<file path="src/rtl/lane_merge2x1_pkg.sv">
// lane_merge2x1 shared definitions: width/depth defaults,
// merge state encoding and the log2 helper used to size pointers.
package lane_merge2x1_pkg;

    localparam int BW_DEF    = 8;
    localparam int DEPTH_DEF = 4;

    typedef enum logic {
        LANE0 = 1'b0,
        LANE1 = 1'b1
    } lane_e;

    function automatic int clog2(input int n);
        int r;
        r = 0;
        while ((1 << r) < n) r++;
        return r;
    endfunction

    localparam int AW_DEF = clog2(DEPTH_DEF);

endpackage

</file>
<file path="src/rtl/lane_merge2x1_fifo.sv">
// lane_fifo: per-lane synchronous FIFO with occupancy counter.
// No fall-through; head is always the registered entry at rd_ptr.
module lane_fifo
    import lane_merge2x1_pkg::*;
#(
    parameter int BW    = BW_DEF,
    parameter int DEPTH = DEPTH_DEF,
    parameter int AW    = clog2(DEPTH)
) (
    input  logic          clk,
    input  logic          reset,
    input  logic          wr_en,
    input  logic [BW-1:0] wr_data,
    input  logic          rd_en,
    output logic [BW-1:0] rd_data,
    output logic          full,
    output logic          empty
);

    localparam logic [AW:0] FULL_CNT = (AW+1)'(DEPTH);

    logic [BW-1:0] mem_q [DEPTH];
    logic [BW-1:0] mem_d [DEPTH];
    logic [AW-1:0] wr_ptr_q, wr_ptr_d;
    logic [AW-1:0] rd_ptr_q, rd_ptr_d;
    logic [AW:0]   count_q, count_d;

    always_comb begin
        mem_d    = mem_q;
        wr_ptr_d = wr_ptr_q;
        rd_ptr_d = rd_ptr_q;
        count_d  = count_q;
        if (wr_en) begin
            mem_d[wr_ptr_q] = wr_data;
            wr_ptr_d        = wr_ptr_q + 1'b1;
        end
        if (rd_en) begin
            rd_ptr_d = rd_ptr_q + 1'b1;
        end
        case ({wr_en, rd_en})
            2'b10:   count_d = count_q + 1'b1;
            2'b01:   count_d = count_q - 1'b1;
            default: count_d = count_q;
        endcase
    end

    always_ff @(posedge clk or negedge reset) begin
        if (!reset) begin
            mem_q    <= '{default: '0};
            wr_ptr_q <= '0;
            rd_ptr_q <= '0;
            count_q  <= '0;
        end else begin
            mem_q    <= mem_d;
            wr_ptr_q <= wr_ptr_d;
            rd_ptr_q <= rd_ptr_d;
            count_q  <= count_d;
        end
    end

    assign rd_data = mem_q[rd_ptr_q];
    assign full    = (count_q == FULL_CNT);
    assign empty   = (count_q == '0);

endmodule

</file>
<file path="src/rtl/lane_merge2x1.sv">
// lane_merge2x1: buffers two demuxed byte lanes and re-serialises
// them in strict lane0/lane1 order onto one valid/ready stream.
module lane_merge2x1
    import lane_merge2x1_pkg::*;
#(
    parameter int BW    = BW_DEF,
    parameter int DEPTH = DEPTH_DEF,
    parameter int AW    = clog2(DEPTH)
) (
    input  logic          clk,
    input  logic          reset,
    input  logic [BW-1:0] in0,
    input  logic [BW-1:0] in1,
    input  logic [1:0]    valid_in,
    input  logic          ready,
    output logic [BW-1:0] out,
    output logic          valid_out,
    output logic [1:0]    fifo_full,
    output logic [1:0]    fifo_empty,
    output logic          overflow_err
);

    lane_e         state_q, state_d;
    logic [BW-1:0] out_q, out_d;
    logic          valid_q, valid_d;
    logic          ovf_q, ovf_d;

    logic          load_ok;
    logic          cur_empty;
    logic          pop;
    logic [1:0]    pop_lane;
    logic [1:0]    wr_en;
    logic [BW-1:0] head0, head1;

    lane_fifo #(.BW(BW), .DEPTH(DEPTH), .AW(AW)) u_fifo0 (
        .clk     (clk),
        .reset   (reset),
        .wr_en   (wr_en[0]),
        .wr_data (in0),
        .rd_en   (pop_lane[0]),
        .rd_data (head0),
        .full    (fifo_full[0]),
        .empty   (fifo_empty[0])
    );

    lane_fifo #(.BW(BW), .DEPTH(DEPTH), .AW(AW)) u_fifo1 (
        .clk     (clk),
        .reset   (reset),
        .wr_en   (wr_en[1]),
        .wr_data (in1),
        .rd_en   (pop_lane[1]),
        .rd_data (head1),
        .full    (fifo_full[1]),
        .empty   (fifo_empty[1])
    );

    assign load_ok   = !valid_q || ready;
    assign cur_empty = (state_q == LANE0) ? fifo_empty[0] : fifo_empty[1];
    assign pop       = load_ok && !cur_empty;

    always_ff @(posedge clk or negedge reset) begin
        if (!reset) begin
            state_q <= LANE0;
        end else begin
            state_q <= state_d;
        end
    end

    // Never skip a lane: only a pop advances the merge pointer.
    always_comb begin
        state_d = state_q;
        if (pop) begin
            state_d = (state_q == LANE0) ? LANE1 : LANE0;
        end
    end

    always_comb begin
        pop_lane = 2'b00;
        out_d    = out_q;
        valid_d  = valid_q;
        unique case ({load_ok, cur_empty})
            2'b10: begin
                pop_lane[0] = (state_q == LANE0);
                pop_lane[1] = (state_q == LANE1);
                out_d       = (state_q == LANE0) ? head0 : head1;
                valid_d     = 1'b1;
            end
            2'b11: begin
                valid_d = 1'b0;
            end
            default: begin
                valid_d = valid_q;
            end
        endcase
    end

    // A full lane still accepts if it is being popped this cycle.
    always_comb begin
        wr_en = valid_in & (~fifo_full | pop_lane);
        ovf_d = ovf_q | (|(valid_in & ~wr_en));
    end

    always_ff @(posedge clk or negedge reset) begin
        if (!reset) begin
            out_q   <= '0;
            valid_q <= 1'b0;
            ovf_q   <= 1'b0;
        end else begin
            out_q   <= out_d;
            valid_q <= valid_d;
            ovf_q   <= ovf_d;
        end
    end

    assign out          = out_q;
    assign valid_out    = valid_q;
    assign overflow_err = ovf_q;

endmodule

</file>
<file path="config.mk">
export PLATFORM = ihp-sg13g2
export DESIGN_NAME = lane_merge2x1
export DESIGN_NICKNAME = d
export VERILOG_FILES = /design/src/rtl/lane_merge2x1_pkg.sv /design/src/rtl/lane_merge2x1_fifo.sv /design/src/rtl/lane_merge2x1.sv
export SDC_FILE = /design/constraint.sdc
export NUM_CORES = 1
export LEC_CHECK = 0
export BUFFER_PORTS_ARGS = -buffer_cell sg13g2_buf_2
export CAP_MARGIN = 20
export CELL_PAD_IN_SITES_DETAIL_PLACEMENT = 1
export CELL_PAD_IN_SITES_GLOBAL_PLACEMENT = 2
export CORE_UTILIZATION = 45
export CTS_BUF_LIST = sg13g2_buf_2 sg13g2_buf_4 sg13g2_buf_8
export DETAILED_ROUTE_END_ITERATION = 7
export PLACE_DENSITY = 0.82
export SKIP_LAST_GASP = 1
export SLEW_MARGIN = 20
export SYNTH_ARGS = -nofsm -noshare
export SYNTH_HDL_FRONTEND = slang
export SYNTH_HIERARCHICAL = 1
export SYNTH_SLANG_ARGS = --single-unit
</file>
<file path="constraint.sdc">
create_clock -name clk -period 1.83 [get_ports clk]
set_input_delay 0.183 -clock clk [delete_from_list [all_inputs] [get_ports clk]]
set_output_delay 0.183 -clock clk [all_outputs]
set_load 0.01 [all_outputs]
</file>
==> results.md <==
- The run finished, with violations left.
- The checks that failed: max-fanout violations.
- The clock slew at the register clock pins of the worst setup and hold paths is 40 ps.
- The cell count after synthesis came out at 261.
- The count of buffers from port buffering is 34.
- The wire length of the first global-routing pass is 17.6 mm.
- Following the worst setup path forward leads to its endpoint at u_fifo0/mem_q[20].
- The final max-slew violation count is 0.
- The number of standard cells in the final layout excluding fillers is 336.
- The number of max-fanout violations in the final report is 1.
- The number of cells on the worst reg-to-reg path is 8.
- The category of the most critical setup path is flip-flop to flip-flop.
- The floorplan step set the die width to 162 µm.
- The tool flagged a number of max-cap violations equal to 0.
- Setup repair after global routing left no endpoint under its margin.
- After filler insertion, the fill cell instance count of the layout stands at 916.
- Detailed routing placed a total of 4.95 mm of wire on Metal3.
- The highest net fanout along the worst path is 8.
- The peak clock frequency supported by timing is 658 MHz.
- Measured on the finished design, the core utilization comes to 51.3%.
- The sum of negative setup slack is 0 ps.
- The proportion of layout cells with a drive suffix above 1 is 18.2%.
- STA classifies the critical path endpoint as a flip-flop.
- The net count reported at finish is 352.
- The number of cells upsized or downsized after cts is 0.
- The clock reaches the later pin of the worst-skew pair after 340 ps.
- Entering global routing, the biggest net connects 17 pins.
- Buffers inserted to repair hold after CTS numbered 0.
- The die covers 26200 µm².
- For this design the top-level I/O count stands at 35.
- The post-synthesis cell area is 7250 µm².
- The final critical path takes up 83.1% of the cycle.
- The maximum clock insertion buffer count is 2.
- In the post-synthesis netlist, the biggest area contributors are sg13g2_dfrbpq_1 60%, sg13g2_mux2_1 21%, sg13g2_mux4_1 8.4%, sg13g2_xnor2_1 1.6%, sg13g2_xor2_1 1.2%.
- The number of storage elements in the synthesis netlist is 89.
- The yosys synthesis warning count is 5.
- The count of cell types in the netlist is 26.
- The most common cell in the netlist is sg13g2_dfrbpq_1.
- The initial utilization of the core area, before any placement, comes to 46.1%.
- The most critical setup path has its startpoint at u_fifo0/count_q[0].
- Detailed routing inserted a total of 2244 vias.
- The routed design has 11.0 mm of wire.
- Dividing the synthesized area by the synthesized cell count gives 27.8 µm².
- The endpoint of the most critical register-to-register path is u_fifo0/mem_q[20].
- The average detailed-routed wire length per instance is 32.8 µm.
- The count of buffers added by post-CTS timing repair for setup is 0.
- At the end of routability-driven placement, the weighted congestion stood at 0.492.
- The flip-flop cell with the highest count after synthesis is sg13g2_dfrbpq_1.
- The area of the core is 15700 µm².
- The row count is 33.
- Clock tree synthesis selected as its root buffer the cell sg13g2_buf_4.
- The average vias per placed instance is 6.68.
- The via count of the first global-routing pass was 2573.
- Measured along the y axis, the die boundary spans 162 µm.
- The number of inserted diodes is 0.
- The clock buffer count from CTS is 17.
- STA puts the critical path data arrival time at 1740 ps.
- The synthesized design devotes to its leading area cell type 60.1% of total area.
- Setup violations remaining at the end of the flow were counted as 0.
- The required time at the worst-slack endpoint is 2050 ps.
- The first-pass iteration count of the detailed router is 4.
- In this run, the number of DRC markers left after iteration 0 of detailed routing was 104.
- The clock net in this run drives a total of 89 sinks.
- The hold violation total from the final report came to 0.
- Global routing used 6.08% of the available tracks across all layers.
- The register-to-register setup slack is 310 ps.
- The min-delay analysis places its worst path in the category input pin to asynchronous set/reset pin.
- The cell accounting for the most synthesized area is sg13g2_dfrbpq_1.
- The wire length on Metal2 is 6.03 mm.
- The total number of tap cells is 0.
- In this run, placement finished with an instance count of 312.
- The max-slew headroom at the worst pin is 76.6%.
- By count the netlist is led by 89 x sg13g2_dfrbpq_1, 83 x sg13g2_mux2_1, 16 x sg13g2_mux4_1.
- The worst clock skew is 3.76 ps.
- The estimated wirelength of the detail-placed design is 8.20 mm.
- The count of nets left with antenna violations once routing finished came out at 0.
- The total grt overflow is 0.
- The maximum ir drop on the vdd rail is 8.70 mV.
- The Metal4 wire length is 46 µm.
- For the pin with the worst max-slew slack, the measured transition is 587 ps.
- In the routed design, unresolved DRC markers number 0.
- The worst path needs 1520 ps of the cycle, external delays included.
- The type of element launching the critical path is a flip-flop.
- In this run the critical register-to-register path is launched from u_fifo0/count_q[0].
- CTS built an H-tree with a depth of 4.
- The clock tree from TritonCTS is done.
- The area growth from synthesis to layout is 11.3%.
- The sequential fraction of the synthesis area is 60.1%.
- Power spread over the standard cell area amounts to 960 nW/µm².
- The number of antenna violations at the first check in global routing is 0.
- Summed over all cells, the static leakage comes to 512 nW.
- When the netlist entered floorplanning its net count stood at 282.
-- worst max-delay path, stage by stage (launching register included) --
cell and delay (ps):
sg13g2_dfrbpq_1 230, sg13g2_nor3_1 100, sg13g2_nor2_1 90, sg13g2_nand2_1 80, sg13g2_a21oi_1 110, sg13g2_buf_1 170, sg13g2_nand2_1 130, sg13g2_nor2_2 250
sg13g2_mux2_1 220
-- cells in the final DEF, fill, tap and decap left out, types with 6 or more instances in the layout --
cell type        count
sg13g2_inv_1        11
sg13g2_xnor2_1       8
sg13g2_mux4_1       16
sg13g2_xor2_1        6
sg13g2_dfrbpq_1     89
sg13g2_nand2_1       9
sg13g2_mux2_1       83
sg13g2_buf_1        25
sg13g2_buf_2        36
sg13g2_buf_8        16
-- cell type report --
cell class	instances	area [µm²]	share of cell area [%]
clock buffers	17	392	4.86
inverters	6	43.5	0.540
flip-flops and latches	89	4360	54.0
multi-input cells	156	2730	33.8
repair buffers	61	508	6.29
clock inverters	7	38.1	0.472
-- through the flow --
step	cell area, µm²	power, mW	hold slack [ps]	setup slack [ps]
final	8070	7.75	60.1	310
after global routing	8070	8.14	28.6	97.0
after CTS	8070	7.83	44.7	275
after detailed placement	7640	6.66	292	286
after global placement	7640	6.59	288	313
after floorplan	7250	6.11	269	428
-- per-layer routing --
layer | global-route usage, % | share of wire, % | vias to the layer above
Metal1 | - | - | 1180
Metal2 | 15.6 | 55 | 1054
Metal3 | 9.40 | 45 | 10
Metal4 | 0 | 0.42 | 0
Metal5 | 0 | 0 | -
-- cell families after synthesis --
| kind of cell | after synthesis | synth area share [%] |
|---|---|---|
| XOR/XNOR | 14 | 2.80 |
| multiplexers | 99 | 29.2 |
| AO/OA/AOI/OAI | 7 | 0.975 |
| buffers and inverters | 16 | 2.25 |
| flip-flops | 89 | 60.1 |
| AND/OR/NAND/NOR | 36 | 4.68 |
-- power by group --
group / switching [mW] / internal [mW] / total, mW
registers: 0.449 / 4.01 / 4.46
logic: 0.719 / 1.41 / 2.13
clock network: 0.488 / 0.671 / 1.16
total: 1.66 / 6.09 / 7.75
-- state kept, by name, indices dropped and copies added (netlist names) --
name / flops
u_fifo1/mem_q: 32
u_fifo0/wr_ptr_q: 2
out: 8
u_fifo0/count_q: 3
u_fifo0/rd_ptr_q: 2
u_fifo1/rd_ptr_q: 2
valid_out: 1
u_fifo0/mem_q: 32
overflow_err: 1
u_fifo1/wr_ptr_q: 2
state_q: 1
u_fifo1/count_q: 3
-- worst min path at each step --
| stage | from | end | slack, ps |
|---|---|---|---|
| after floorplan | u_fifo0/count_q[2] | u_fifo0/count_q[2] | 270 |
| after global placement | u_fifo0/count_q[2] | u_fifo0/count_q[2] | 290 |
| after detailed placement | u_fifo1/count_q[2] | u_fifo1/count_q[2] | 290 |
| after CTS | in1[7] | u_fifo1/mem_q[7] | 40 |
| after global routing | reset | u_fifo0/mem_q[13] | 30 |
| final | reset | u_fifo0/mem_q[13] | 60 |
(Power assumes the default switching activity.)
